[config.mk]
export PLATFORM = asap7
export DESIGN_NAME = accel_host_sequencer
export DESIGN_NICKNAME = d
export VERILOG_FILES = /design/src/rtl/accel_host_sequencer.sv
export SDC_FILE = /design/constraint.sdc
export NUM_CORES = 1
export LEC_CHECK = 0
export ABC_AREA = 1
export BUFFER_PORTS_ARGS = -buffer_cell BUFx2_ASAP7_75t_R
export CELL_PAD_IN_SITES_DETAIL_PLACEMENT = 1
export CELL_PAD_IN_SITES_GLOBAL_PLACEMENT = 2
export CORE_MARGIN = 2.5
export CORE_UTILIZATION = 37
export CORNER = WC
export CTS_BUF_LIST = BUFx4_ASAP7_75t_R
export CTS_CLUSTER_SIZE = 30
export DETAILED_ROUTE_END_ITERATION = 10
export PLACE_DENSITY_LB_ADDON = 0.15
export SLEW_MARGIN = 20
export SYNTH_ARGS = -nofsm -noshare
export SYNTH_HDL_FRONTEND = slang
export SYNTH_SLANG_ARGS = --single-unit
[constraint.sdc]
# times in ps, capacitances in fF
create_clock -name clk -period 1360 [get_ports clk]
set_clock_uncertainty 5 [all_clocks]
set_input_delay 136 -clock clk [delete_from_list [all_inputs] [get_ports clk]]
set_output_delay 136 -clock clk [all_outputs]
set_load 2 [all_outputs]
[src/rtl/accel_host_sequencer.sv]
// Host-side job sequencer for the ai_accelerator: loads weights, pulses start, streams
// ifmap vectors, collects the single ofmap word and returns it (or a timeout) to the host.
module accel_host_sequencer #(
  parameter int ARRAY_SIZE     = 4,
  parameter int DATA_WIDTH     = 8,
  parameter int MEM_ADDR_WIDTH = 14,
  parameter int WDATA_WIDTH    = 16,
  parameter int TIMEOUT_CYCLES = 4096
) (
  input  logic                             clk,
  input  logic                             rst,
  input  logic                             cmd_valid,
  output logic                             cmd_ready,
  input  logic [MEM_ADDR_WIDTH-1:0]        cmd_w_base,
  input  logic [MEM_ADDR_WIDTH-1:0]        cmd_w_count,
  input  logic [7:0]                       cmd_ifmap_count,
  input  logic [1:0]                       cmd_act_type,
  input  logic [WDATA_WIDTH-1:0]           w_src_data,
  input  logic                             w_src_valid,
  output logic                             w_src_ready,
  input  logic [ARRAY_SIZE*DATA_WIDTH-1:0] x_src_data,
  input  logic                             x_src_valid,
  output logic                             x_src_ready,
  output logic                             acc_start,
  output logic [1:0]                       acc_activation_type,
  output logic [7:0]                       acc_layer_size,
  input  logic                             acc_done,
  input  logic                             acc_busy,
  output logic [MEM_ADDR_WIDTH-1:0]        acc_weight_addr,
  output logic [WDATA_WIDTH-1:0]           acc_weight_data,
  output logic                             acc_weight_we,
  output logic [ARRAY_SIZE*DATA_WIDTH-1:0] acc_ifmap_data,
  output logic                             acc_ifmap_valid,
  input  logic                             acc_ifmap_ready,
  input  logic [ARRAY_SIZE*DATA_WIDTH-1:0] acc_ofmap_data,
  input  logic                             acc_ofmap_valid,
  output logic                             acc_ofmap_ready,
  output logic [ARRAY_SIZE*DATA_WIDTH-1:0] res_data,
  output logic                             res_valid,
  input  logic                             res_ready,
  output logic                             res_error,
  output logic                             seq_busy
);

  localparam int WDW = $clog2(TIMEOUT_CYCLES + 1);

  typedef enum logic [2:0] {
    S_IDLE, S_LOAD_W, S_START, S_STREAM, S_WAIT_OUT, S_RESULT
  } state_t;

  state_t                    state, state_next;
  logic [MEM_ADDR_WIDTH-1:0] w_addr;
  logic [MEM_ADDR_WIDTH-1:0] w_rem;
  logic [7:0]                x_rem;
  logic                      done_seen;
  logic                      captured;
  logic [WDW-1:0]            wd_cnt;

  logic cmd_hs, w_hs, x_hs, o_hs, res_hs;
  logic x_live, active, wd_expired;

  always_comb begin
    cmd_ready       = (state == S_IDLE);
    seq_busy        = (state != S_IDLE);
    w_src_ready     = (state == S_LOAD_W);
    x_live          = (state == S_STREAM) && (x_rem != 8'd0);
    acc_ifmap_data  = x_src_data;
    acc_ifmap_valid = x_src_valid && x_live;
    x_src_ready     = acc_ifmap_ready && x_live;
    acc_ofmap_ready = (state == S_WAIT_OUT);
    acc_start       = (state == S_START) && !acc_busy;
    res_valid       = (state == S_RESULT);

    cmd_hs = cmd_valid && cmd_ready;
    w_hs   = w_src_valid && w_src_ready;
    x_hs   = acc_ifmap_valid && acc_ifmap_ready;
    o_hs   = acc_ofmap_valid && acc_ofmap_ready;
    res_hs = res_valid && res_ready;

    active     = (state == S_LOAD_W) || (state == S_START) ||
                 (state == S_STREAM) || (state == S_WAIT_OUT);
    wd_expired = active && (wd_cnt == WDW'(TIMEOUT_CYCLES));

    state_next = state;
    case (state)
      S_IDLE:     if (cmd_hs) state_next = (cmd_w_count != '0) ? S_LOAD_W : S_START;
      S_LOAD_W:   if (w_hs && (w_rem == MEM_ADDR_WIDTH'(1))) state_next = S_START;
      S_START:    if (!acc_busy) state_next = S_STREAM;
      S_STREAM:   if ((x_rem == 8'd0) || (x_hs && (x_rem == 8'd1))) state_next = S_WAIT_OUT;
      // Valid and done may land in the same cycle, so look at this cycle's events too
      S_WAIT_OUT: if ((captured || o_hs) && (done_seen || acc_done)) state_next = S_RESULT;
      S_RESULT:   if (res_hs) state_next = S_IDLE;
      default:    state_next = S_IDLE;
    endcase
    if (wd_expired) state_next = S_RESULT;
  end

  always_ff @(posedge clk or posedge rst) begin
    if (rst) begin
      state               <= S_IDLE;
      w_addr              <= '0;
      w_rem               <= '0;
      x_rem               <= '0;
      done_seen           <= 1'b0;
      captured            <= 1'b0;
      wd_cnt              <= '0;
      acc_weight_we       <= 1'b0;
      acc_weight_addr     <= '0;
      acc_weight_data     <= '0;
      acc_activation_type <= '0;
      acc_layer_size      <= '0;
      res_data            <= '0;
      res_error           <= 1'b0;
    end else begin
      state         <= state_next;
      acc_weight_we <= w_hs;

      if (cmd_hs) begin
        w_addr              <= cmd_w_base;
        w_rem               <= cmd_w_count;
        x_rem               <= cmd_ifmap_count;
        acc_activation_type <= cmd_act_type;
        acc_layer_size      <= cmd_ifmap_count;
        done_seen           <= 1'b0;
        captured            <= 1'b0;
        res_error           <= 1'b0;
      end

      // Address wraps naturally at 2^MEM_ADDR_WIDTH
      if (w_hs) begin
        acc_weight_addr <= w_addr;
        acc_weight_data <= w_src_data;
        w_addr          <= w_addr + MEM_ADDR_WIDTH'(1);
        w_rem           <= w_rem - MEM_ADDR_WIDTH'(1);
      end

      if (x_hs) x_rem <= x_rem - 8'd1;

      if (o_hs && !captured) begin
        res_data <= acc_ofmap_data;
        captured <= 1'b1;
      end
      if ((state == S_WAIT_OUT) && acc_done) done_seen <= 1'b1;

      if (wd_expired) begin
        res_data  <= '0;
        res_error <= 1'b1;
      end

      if (res_hs) begin
        done_seen <= 1'b0;
        captured  <= 1'b0;
      end

      // Any forward progress or state change restarts the idle window
      if (!active || (state_next != state) || w_hs || x_hs || o_hs)
        wd_cnt <= '0;
      else
        wd_cnt <= wd_cnt + WDW'(1);
    end
  end

endmodule
==> impl_metrics.ini, run 1 <==
[status]
outcome = completed

[clock_network]
clock_path_buffers = 2
cts_tree = built
hold_buffers = 0
postCtsSetupRepairBufs = 0
cts_buffers = 17
clk_latency_ps = 115
clk_pin_slew_ps = 42
cts.sinks = 128
h-tree-depth = 4
cts_resized = 0
cts-root-buf = BUFx4

[hold_path]
hold_class = input port to flop
whs_path_depth = 2

[yosys]
synth_area_sq_um = 104
ys_types = 36
seq_area_frac_synth_pct = 46.7
synth_seq_cells = 128
synthTopCellsByArea = DFFASRHQNx1 (47%), INVx1 (5.9%), AOI21x1 (5.6%)
postSynthCellCount = 752
synth_area_leader_cell = DFFASRHQNx1
avgSynthCellArea_sq_um = 0.138
synth_top_area_share_pct = 46.7
yosysWarnings = 1

[die]
io_pins = 242
start_util_pct = 37.8
core_area_sq_um = 275
die_area_sq_um = 473
rows = 61
die_w_um = 21.8
fp.dieH_um = 21.8

[cells_and_area]
final_cells = 1157
final_core_util_pct = 46.1
diodes = 0
fin_nets = 1150
ff_latch_area_sq_um = 48.5
multi_input_comb_area_sq_um = 44.0
final_cell_area_sq_um = 127
synthToLayoutAreaGrowth_pct = 22.1
n_fill_cell = 1863
layout-drive-gt1-share_pct = 32.6

[grt]
grt_overflow = 0
grt_usage_pct = 6.65
grt_start_max_net_pins = 83
grt_pass1_vias = 6894
grt_pass1_wl_um = 3980

[timing]
max_slew.worst_pin.slew_ps = 244
fin_crit_sh_pct = 48.5
setup_viol = 0
finalCriticalPeriod_ps = 660
rsz0062_at_grt = false
fin_setup_tns_ps = 0
drv_slew = 0
hold_viol = 0
max_slew_margin_pct = 23.7
max_clock_freq_ghz = 1.52

[critical_path]
crit_top_cell = NAND2x2
critPathArrivalTime_ps = 737
worstPathBufferInverterCount = 3
cp_data_required_time_ps = 1437
worstSetupStartpoint = state[0]
rr_endpoint = w_rem[8]
r2r-start = state[0]
cp_slowest_cell = DFFASRHQNx1
worstSetupPathType = flop to flop
cp_max_fo = 19
crit_chain = NAND2x2 > NOR2x2 > NAND2x2 > INVx1 > NOR2x1 > BUFx2 > INVx2 > AND2x2 > OAI22x1
cp_top_family = simple AND/OR/NAND/NOR gates
cp_num_cells = 9
endpoint = w_rem[8]
rrSetupSlack_ps = 700
end_kind = flop
reg2reg_depth = 9
crit_path_start_kind = flop
critPathMaxStageDelay_ps = 138

[power_and_ir_drop]
power_uw = 324
p_per_area_nw_per_um2 = 2550
ir_worst_vdd_uv = 920
leakagePower_uw = 1.27

[drt]
ant_nets = 0
drc = 0
num_vias = 7303
first_pass_iters = 3
drtIter0Drc = 136
wl_um = 2650
vias_per_cell = 6.31
routedWlPerCell_um = 2.29

[placement]
place_hpwl_um = 2050
gp_congestion = 0.518
port_buffers = 177
dp.cells = 1122
placed_area_sq_um = 122

[flow_run]
cap_viol_max_count = 0
where the power goes:
| group | leakage [uW] | total, uW | switching, uW | internal [uW] |
|---|---|---|---|---|
| Combinational | 0.893 | 131 | 71.6 | 58.5 |
| Sequential | 0.320 | 130 | 19.2 | 110 |
| Clock | 0.0546 | 63.1 | 39.7 | 23.4 |
kinds of logic (layout without fill, tap and decap cells):
| logic type | count (synthesis) | in the layout | share of synthesized area [%] |
|---|---|---|---|
| flip-flops | 128 | 128 | 46.7 |
| AND/OR/NAND/NOR | 192 | 192 | 18.7 |
| AO/OA/AOI/OAI | 207 | 207 | 21.4 |
| buffers and inverters | 209 | 365 | 10.9 |
| other | 1 | 128 | 0.0421 |
| XOR/XNOR | 15 | 15 | 2.32 |
per-layer routing:
| layer | up-vias | GRT usage, % | wire, um |
|---|---|---|---|
| M7 | - | 0 | 0 |
| M6 | 0 | 0.0252 | 0 |
| M5 | 4 | 3.54 | 211 |
| M4 | 180 | 3.96 | 303 |
| M3 | 315 | 11.5 | 1120 |
| M2 | 4021 | 14.0 | 1020 |
| M1 | 2783 | - | - |
worst register-to-register path: stages, from the launching register on:
cell	delay, ps
DFFASRHQNx1	138
NAND2x2	55
NOR2x2	61
NAND2x2	94
INVx1	42
NOR2x1	20
BUFx2	71
INVx2	68
AND2x2	58
OAI22x1	20
synth_stat cells, drive strengths merged:
library cell  count
OA22              3
AND4              6
AND3             19
XOR2             12
NAND3            10
AOI21            50
AOI22             4
NOR3              5
OR2               3
DFFASRHQN       128
OR3               6
BUF              62
NAND2            46
INV             147
AO221             8
OR4               1
OA211             1
AO21             64
OA21             47
OAI22             5
AND2             18
AND5              1
AO32             10
OAI21            13
TIEHI             1
XNOR2             3
NOR2             77
AO22              2
state kept, by name, summed over array words and instances (netlist names):
| signal | cells |
|---|---|
| state | 3 |
| acc_layer_size | 8 |
| res_data | 32 |
| acc_activation_type | 2 |
| captured | 1 |
| acc_weight_addr | 14 |
| done_seen | 1 |
| w_addr | 14 |
| acc_weight_data | 16 |
| x_rem | 8 |
| res_error | 1 |
| w_rem | 14 |
| acc_weight_we | 1 |
| wd_cnt | 13 |
worst min-delay path by stage:
stage | end | from | slack [ps]
2_1_floorplan | w_addr[2] | w_addr[2] | 76
5_1_grt | acc_weight_data[11] | w_src_data[11] | 31
4_1_cts | acc_weight_data[11] | w_src_data[11] | 37
6_report | acc_weight_data[10] | w_src_data[10] | 41
3_3_place_gp | w_addr[2] | w_addr[2] | 79
3_5_place_dp | w_addr[2] | w_addr[2] | 81
cell type report:
cell class | count | area share (%)
timing repair buffer | 186 | 11.3
clock inverter | 15 | 1.90
tie | 128 | 4.41
clock buffer | 17 | 1.37
multi-input combinational | 414 | 34.7
sequential | 128 | 38.3
tap | 122 | 2.81
inverter | 147 | 5.23
per-stage QoR:
step / setup slack [ps] / hold WS, ps
floorplan: 611 / 75.8
global placement: 700 / 79.2
detailed placement: 695 / 81.1
CTS: 686 / 36.5
global route: 663 / 30.8
finish: 700 / 41.4
placed cells by master (no fill, tap or decap), types with 7 or more instances in the layout:
cell type / instances
AND3x1: 19
AOI21x1: 50
NOR2x1: 62
NOR2x2: 15
BUFx2: 181
AO32x1: 10
XOR2x2: 12
NAND2x1: 40
DFFASRHQNx1: 128
AO221x1: 8
INVx1: 138
AND2x2: 18
OAI21x1: 13
INVx2: 7
BUFx4: 17
AO21x1: 64
NAND3x1: 9
OA21x2: 47
TIEHIx1: 128
No activity file was read; power rests on OpenSTA's default activity.
==> run 2, diff against run 1 <==
- CORE_UTILIZATION: 37 -> 34
- clock period: 1360 -> 609 ps (I/O delays scaled with it)
==> run 2 against run 1 <==
  * Utilization is 0.76 points lower
  * Wire length is 9.4% higher
  * Worst setup slack worse by 650 ps
  * Design area rose by 7.9%
  * Cell count up 14%
  * First-iteration DRC count up 32%
  * Non-clock buffer count is 156 higher
  * Fmax is 18% higher
  * Die area increased by 6.8%
  * Critical endpoint unchanged
  * Largest power group unchanged
==> impl_metrics.ini, run 2 (synthesis gave the netlist of run 1 again) <==
[cells_and_area]
largest_reg_flops = 32
n_fill_cell = 2116
fin_nets = 1306
final_cells = 1319
mostFrequentLayoutCells = BUFx2 (332), INVx1 (138), DFFASRHQNx1 (128), TIEHIx1 (128), AO21x1 (64)
max_flop_register = res_data
top_regs = res_data (32), acc_weight_data (16)
diodes = 0
final_core_util_pct = 45.4
layout_commonest_cell = BUFx2
synthToLayoutAreaGrowth_pct = 31.7
layout-drive-gt1-share_pct = 41.4

[timing]
hold_viol = 0
fin_setup_tns_ps = 0
fin_crit_sh_pct = 91.5
rsz0062_at_grt = false
finalCriticalPeriod_ps = 557
max_clock_freq_ghz = 1.80
max_slew_margin_pct = 31.0
setup_viol = 0
drv_slew = 0
max_slew.worst_pin.slew_ps = 221

[drt]
first_pass_iters = 3
wl_um = 2900
vias_per_cell = 6.07
top_layer_used = M5
m4WireLength_um = 263
num_vias = 8001
drt-m2-wl_um = 1170
route.m3.wl_um = 1300
routedWlPerCell_um = 2.20
ant_nets = 0
drtIter0Drc = 180
drc = 0

[clock_network]
h-tree-depth = 4
clock_path_buffers = 2
postCtsSetupRepairBufs = 0
clk_latency_ps = 112
cts-root-buf = BUFx4
cts_buffers = 17
clk_pin_slew_ps = 37
cts.sinks = 128
cts_tree = built

[critical_path]
crit_path_start_kind = flop
cp_data_required_time_ps = 680
end_kind = flop
critPathArrivalTime_ps = 628
reg2reg_depth = 8
cp_max_fo = 14
worstSetupPathType = flop to flop

[placement]
port_buffers = 177
gp_congestion = 0.529
place_hpwl_um = 2110
dp.cells = 1137

[die]
rows = 64
fp.dieH_um = 22.5
core_area_sq_um = 301
die_w_um = 22.5
die_area_sq_um = 505
start_util_pct = 34.5
io_pins = 242

[power_and_ir_drop]
power_uw = 720
p_per_area_nw_per_um2 = 5260
leakagePower_uw = 1.40
ir_worst_vdd_uv = 1600

[status]
outcome = completed

[grt]
grt_start_max_net_pins = 76
grt_pass1_vias = 7816
grt_overflow = 0
grt_pass1_wl_um = 4370
grt_usage_pct = 6.85

[hold_path]
whs_path_depth = 4
hold_class = input port to flop

[flow_run]
cap_viol_max_count = 0
-- run 2: cell types whose count changed in the layout (fill, tap and decap cells not counted), sizes merged --
cell / change
CKINVDC: -4
BUF: +157
INV: +3
-- run 2: worst max-delay path, cell delays in order (launching register included) --
cell and delay, ps:
DFFASRHQNx1 137, NAND2x2 55, NOR2x2 30, NAND2x2 24, INVx1 21, NOR2x1 84, INVx2 83, AND2x2 59
OAI22x1 20
-- run 2: final timing paths --
kind | end | from | slack, ps
max | w_rem[8] | state[0] | 52
min | w_rem[5] | cmd_w_count[5] | 7
max reg2reg | w_rem[8] | state[0] | 52
min reg2reg | w_addr[2] | w_addr[2] | 80
max in group asynchronous | x_rem[1] | rst | 406
min in group asynchronous | acc_weight_data[3] | rst | 25
-- run 2: final cells by class --
class | count | area, sq um | share of cell area, %
clock buffer | 18 | 1.84 | 1.34
clock inverter | 14 | 0.962 | 0.703
inverter | 147 | 6.65 | 4.86
multi-input combinational | 414 | 44.0 | 32.2
sequential | 128 | 48.5 | 35.5
tap | 128 | 3.73 | 2.73
tie | 128 | 5.60 | 4.09
timing repair buffer | 342 | 25.5 | 18.6
-- run 2: routing by layer --
metal	GRT usage, %	vias up
M7	0	-
M6	0	0
M5	2.68	0
M4	3.19	176
M3	13.0	339
M2	14.7	4391
M1	-	3095
-- run 2: per-stage QoR --
stage / worst slack [ps] / hold slack, ps / instance area [sq um]
2_1_floorplan: 85.2 / 60.7 / 109
5_1_grt: 21.7 / 1.37 / 137
4_1_cts: 40.8 / 0.0936 / 136
3_3_place_gp: 52.2 / 79.4 / 123
6_report: 52.0 / 6.97 / 137
3_5_place_dp: 49.8 / 79.9 / 123
-- run 2: what timing repair did --
action	4_1_cts	5_1_grt
endpoints found under the hold margin	141	7
hold buffers	143	7
gates resized for setup	0	0
-- run 2: report_power, final --
| group | internal [uW] | leakage [uW] | switching [uW] | total (uW) |
|---|---|---|---|---|
| sequential | 246 | 0.320 | 43.1 | 290 |
| clock | 47.6 | 0.0431 | 74.9 | 122 |
| combinational | 142 | 1.04 | 164 | 308 |
| total | 436 | 1.40 | 282 | 720 |
==> run 3, diff against run 2 <==
- CORE_UTILIZATION: 34 -> 37
- clock period: 609 -> 695 ps (I/O delays scaled with it)
==> run 3 against run 2 <==
  * Fmax shrank 3.2%
  * Sequential cell count is the same
  * Worst setup slack gained 68 ps
  * Combinational power shrank 15%
  * Power shrank 12%
  * Utilization grew 3.2 points
  * Global-route usage grew 0.074 points
  * Sequential power shrank 13%
==> impl_metrics.ini, run 3 (synthesis gave the netlist of run 1 again) <==
[grt]
grt_start_max_net_pins = 63
grt_overflow = 0
grt_usage_pct = 6.92
grt_pass1_vias = 7366
grt_pass1_wl_um = 4190

[placement]
gp_congestion = 0.511
port_buffers = 177
place_hpwl_um = 2090
placed_area_sq_um = 122

[power_and_ir_drop]
p_clk_share_pct = 18.7
switching_share_pct = 39.8
leakagePower_uw = 1.36
internal_power_uw = 380
seqPwrFrac_pct = 39.9
p_per_area_nw_per_um2 = 4750
p_comb_share_pct = 41.3
ir_worst_vdd_uv = 1790
p_sw_uw = 252

[clock_network]
clock_path_buffers = 2
h-tree-depth = 4
cts.sinks = 128
postCtsSetupRepairBufs = 0
hold_buffers = 76
clk_pin_slew_ps = 38
clk_latency_ps = 112
cts_buffers = 17
cts_tree = built
cts_resized = 0
cts-root-buf = BUFx4

[drt]
ant_nets = 0
drc = 0
route.m3.wl_um = 1200
num_vias = 7731
vias_per_cell = 6.11
wl_um = 2770
drt-m2-wl_um = 1110
first_pass_iters = 3
drtIter0Drc = 121
m4WireLength_um = 264
routedWlPerCell_um = 2.19

[die]
core_area_sq_um = 275
rows = 61
start_util_pct = 37.8
io_pins = 242
die_w_um = 21.8
fp.dieH_um = 21.8
die_area_sq_um = 473

[critical_path]
crit_path_start_kind = flop
rrSetupSlack_ps = 120
critPathMaxStageDelay_ps = 127
cp_slowest_cell = DFFASRHQNx1
end_kind = flop
r2r-start = x_rem[0]
worstSetupPathType = flop to flop
crit_chain = NAND2x2 > NOR2x2 > AOI21x1 > NAND3x2 > OAI21x1 > INVx2 > OAI21x1 > AOI21x1 > NAND2x2 > NOR2x1
worstSetupStartpoint = x_rem[0]
cp_data_required_time_ps = 788
critPathArrivalTime_ps = 669
cp_max_fo = 13

[cells_and_area]
layout-drive-gt1-share_pct = 38.9
diodes = 0
final_cell_area_sq_um = 134
synthToLayoutAreaGrowth_pct = 28.6
fin_nets = 1258
top_regs = res_data (32), acc_weight_data (16)
max_flop_register = res_data
mostFrequentLayoutCells = BUFx2 (289), INVx1 (138), DFFASRHQNx1 (128), TIEHIx1 (128), AO21x1 (64)
layout_commonest_cell = BUFx2
largest_reg_flops = 32

[timing]
drv_slew = 0
fin_crit_sh_pct = 82.8
finalCriticalPeriod_ps = 575
max_clock_freq_ghz = 1.74
max_slew_margin_pct = 32.9
hold_viol = 0
rsz0062_at_grt = false
fin_setup_tns_ps = 0
setup_viol = 0
max_slew.worst_pin.slew_ps = 215

[hold_path]
worstHoldStart = cmd_w_count[1]
hold_class = input port to flop

[status]
outcome = completed

[flow_run]
cap_viol_max_count = 0
==> run 3: changes by cell type in the layout (fill, tap and decap cells not counted), moves of 4 or more <==
cell	change
INVx2	-6
BUFx2	-43
INVx6	+4
BUFx6f	-4
==> run 3: final cells by class <==
type	instances	area, sq um
multi-input combinational	414	44.0
inverter	147	6.63
clock buffer	18	1.84
clock inverter	14	1.78
tap	122	3.56
fill	1968	141
timing repair buffer	294	21.7
tie	128	5.60
sequential	128	48.5
==> run 3: final timing paths <==
| check | endpoint | cells past startpoint |
|---|---|---|
| setup reg to reg | wd_cnt[12] | 10 |
| hold / removal | w_rem[1] | 4 |
| hold reg to reg | w_addr[2] | 1 |
| setup / recovery | wd_cnt[12] | 10 |
| max in group asynchronous | w_rem[1] | 4 |
| min in group asynchronous | acc_weight_data[11] | 3 |
==> run 3: critical path, delay by kind of cell (launching register included) <==
kind                   cells  cell delay, ps
and+or+nand+nor            5             257
AOI/OAI and AO/OA          4             150
DFF                        1             127
buffers and inverters      1              22
==> run 3: power groups by stage <==
stage / Sequential, uW / Combinational, uW / Clock [uW]
2_1_floorplan: 255 / 210 / 0
3_3_place_gp: 258 / 256 / 0
3_5_place_dp: 258 / 258 / 0
4_1_cts: 254 / 264 / 122
5_1_grt: 257 / 280 / 128
6_report: 253 / 262 / 119
==> run 3: stage by stage <==
stage / total power (uW) / hold slack [ps] / setup WS [ps] / utilization (%) / instances
6_report: 634 / 6.21 / 120 / 48.6 / 1265
3_3_place_gp: 514 / 79.6 / 126 / 44.5 / 1128
2_1_floorplan: 464 / 69.3 / 12.6 / - / 879
5_1_grt: 664 / -0.542 / 89.2 / 48.6 / 1265
4_1_cts: 640 / 0.186 / 114 / 47.8 / 1236
3_5_place_dp: 516 / 79.9 / 116 / 44.5 / 1128
==> run 3: per-layer routing <==
metal	GRT usage [%]	vias up	share of wire, %
M6	0.0252	0	0
M1	-	2999	-
M4	3.66	174	9.5
M5	3.03	4	7.2
M7	0	-	0
M2	15.0	4211	40
M3	12.5	343	43
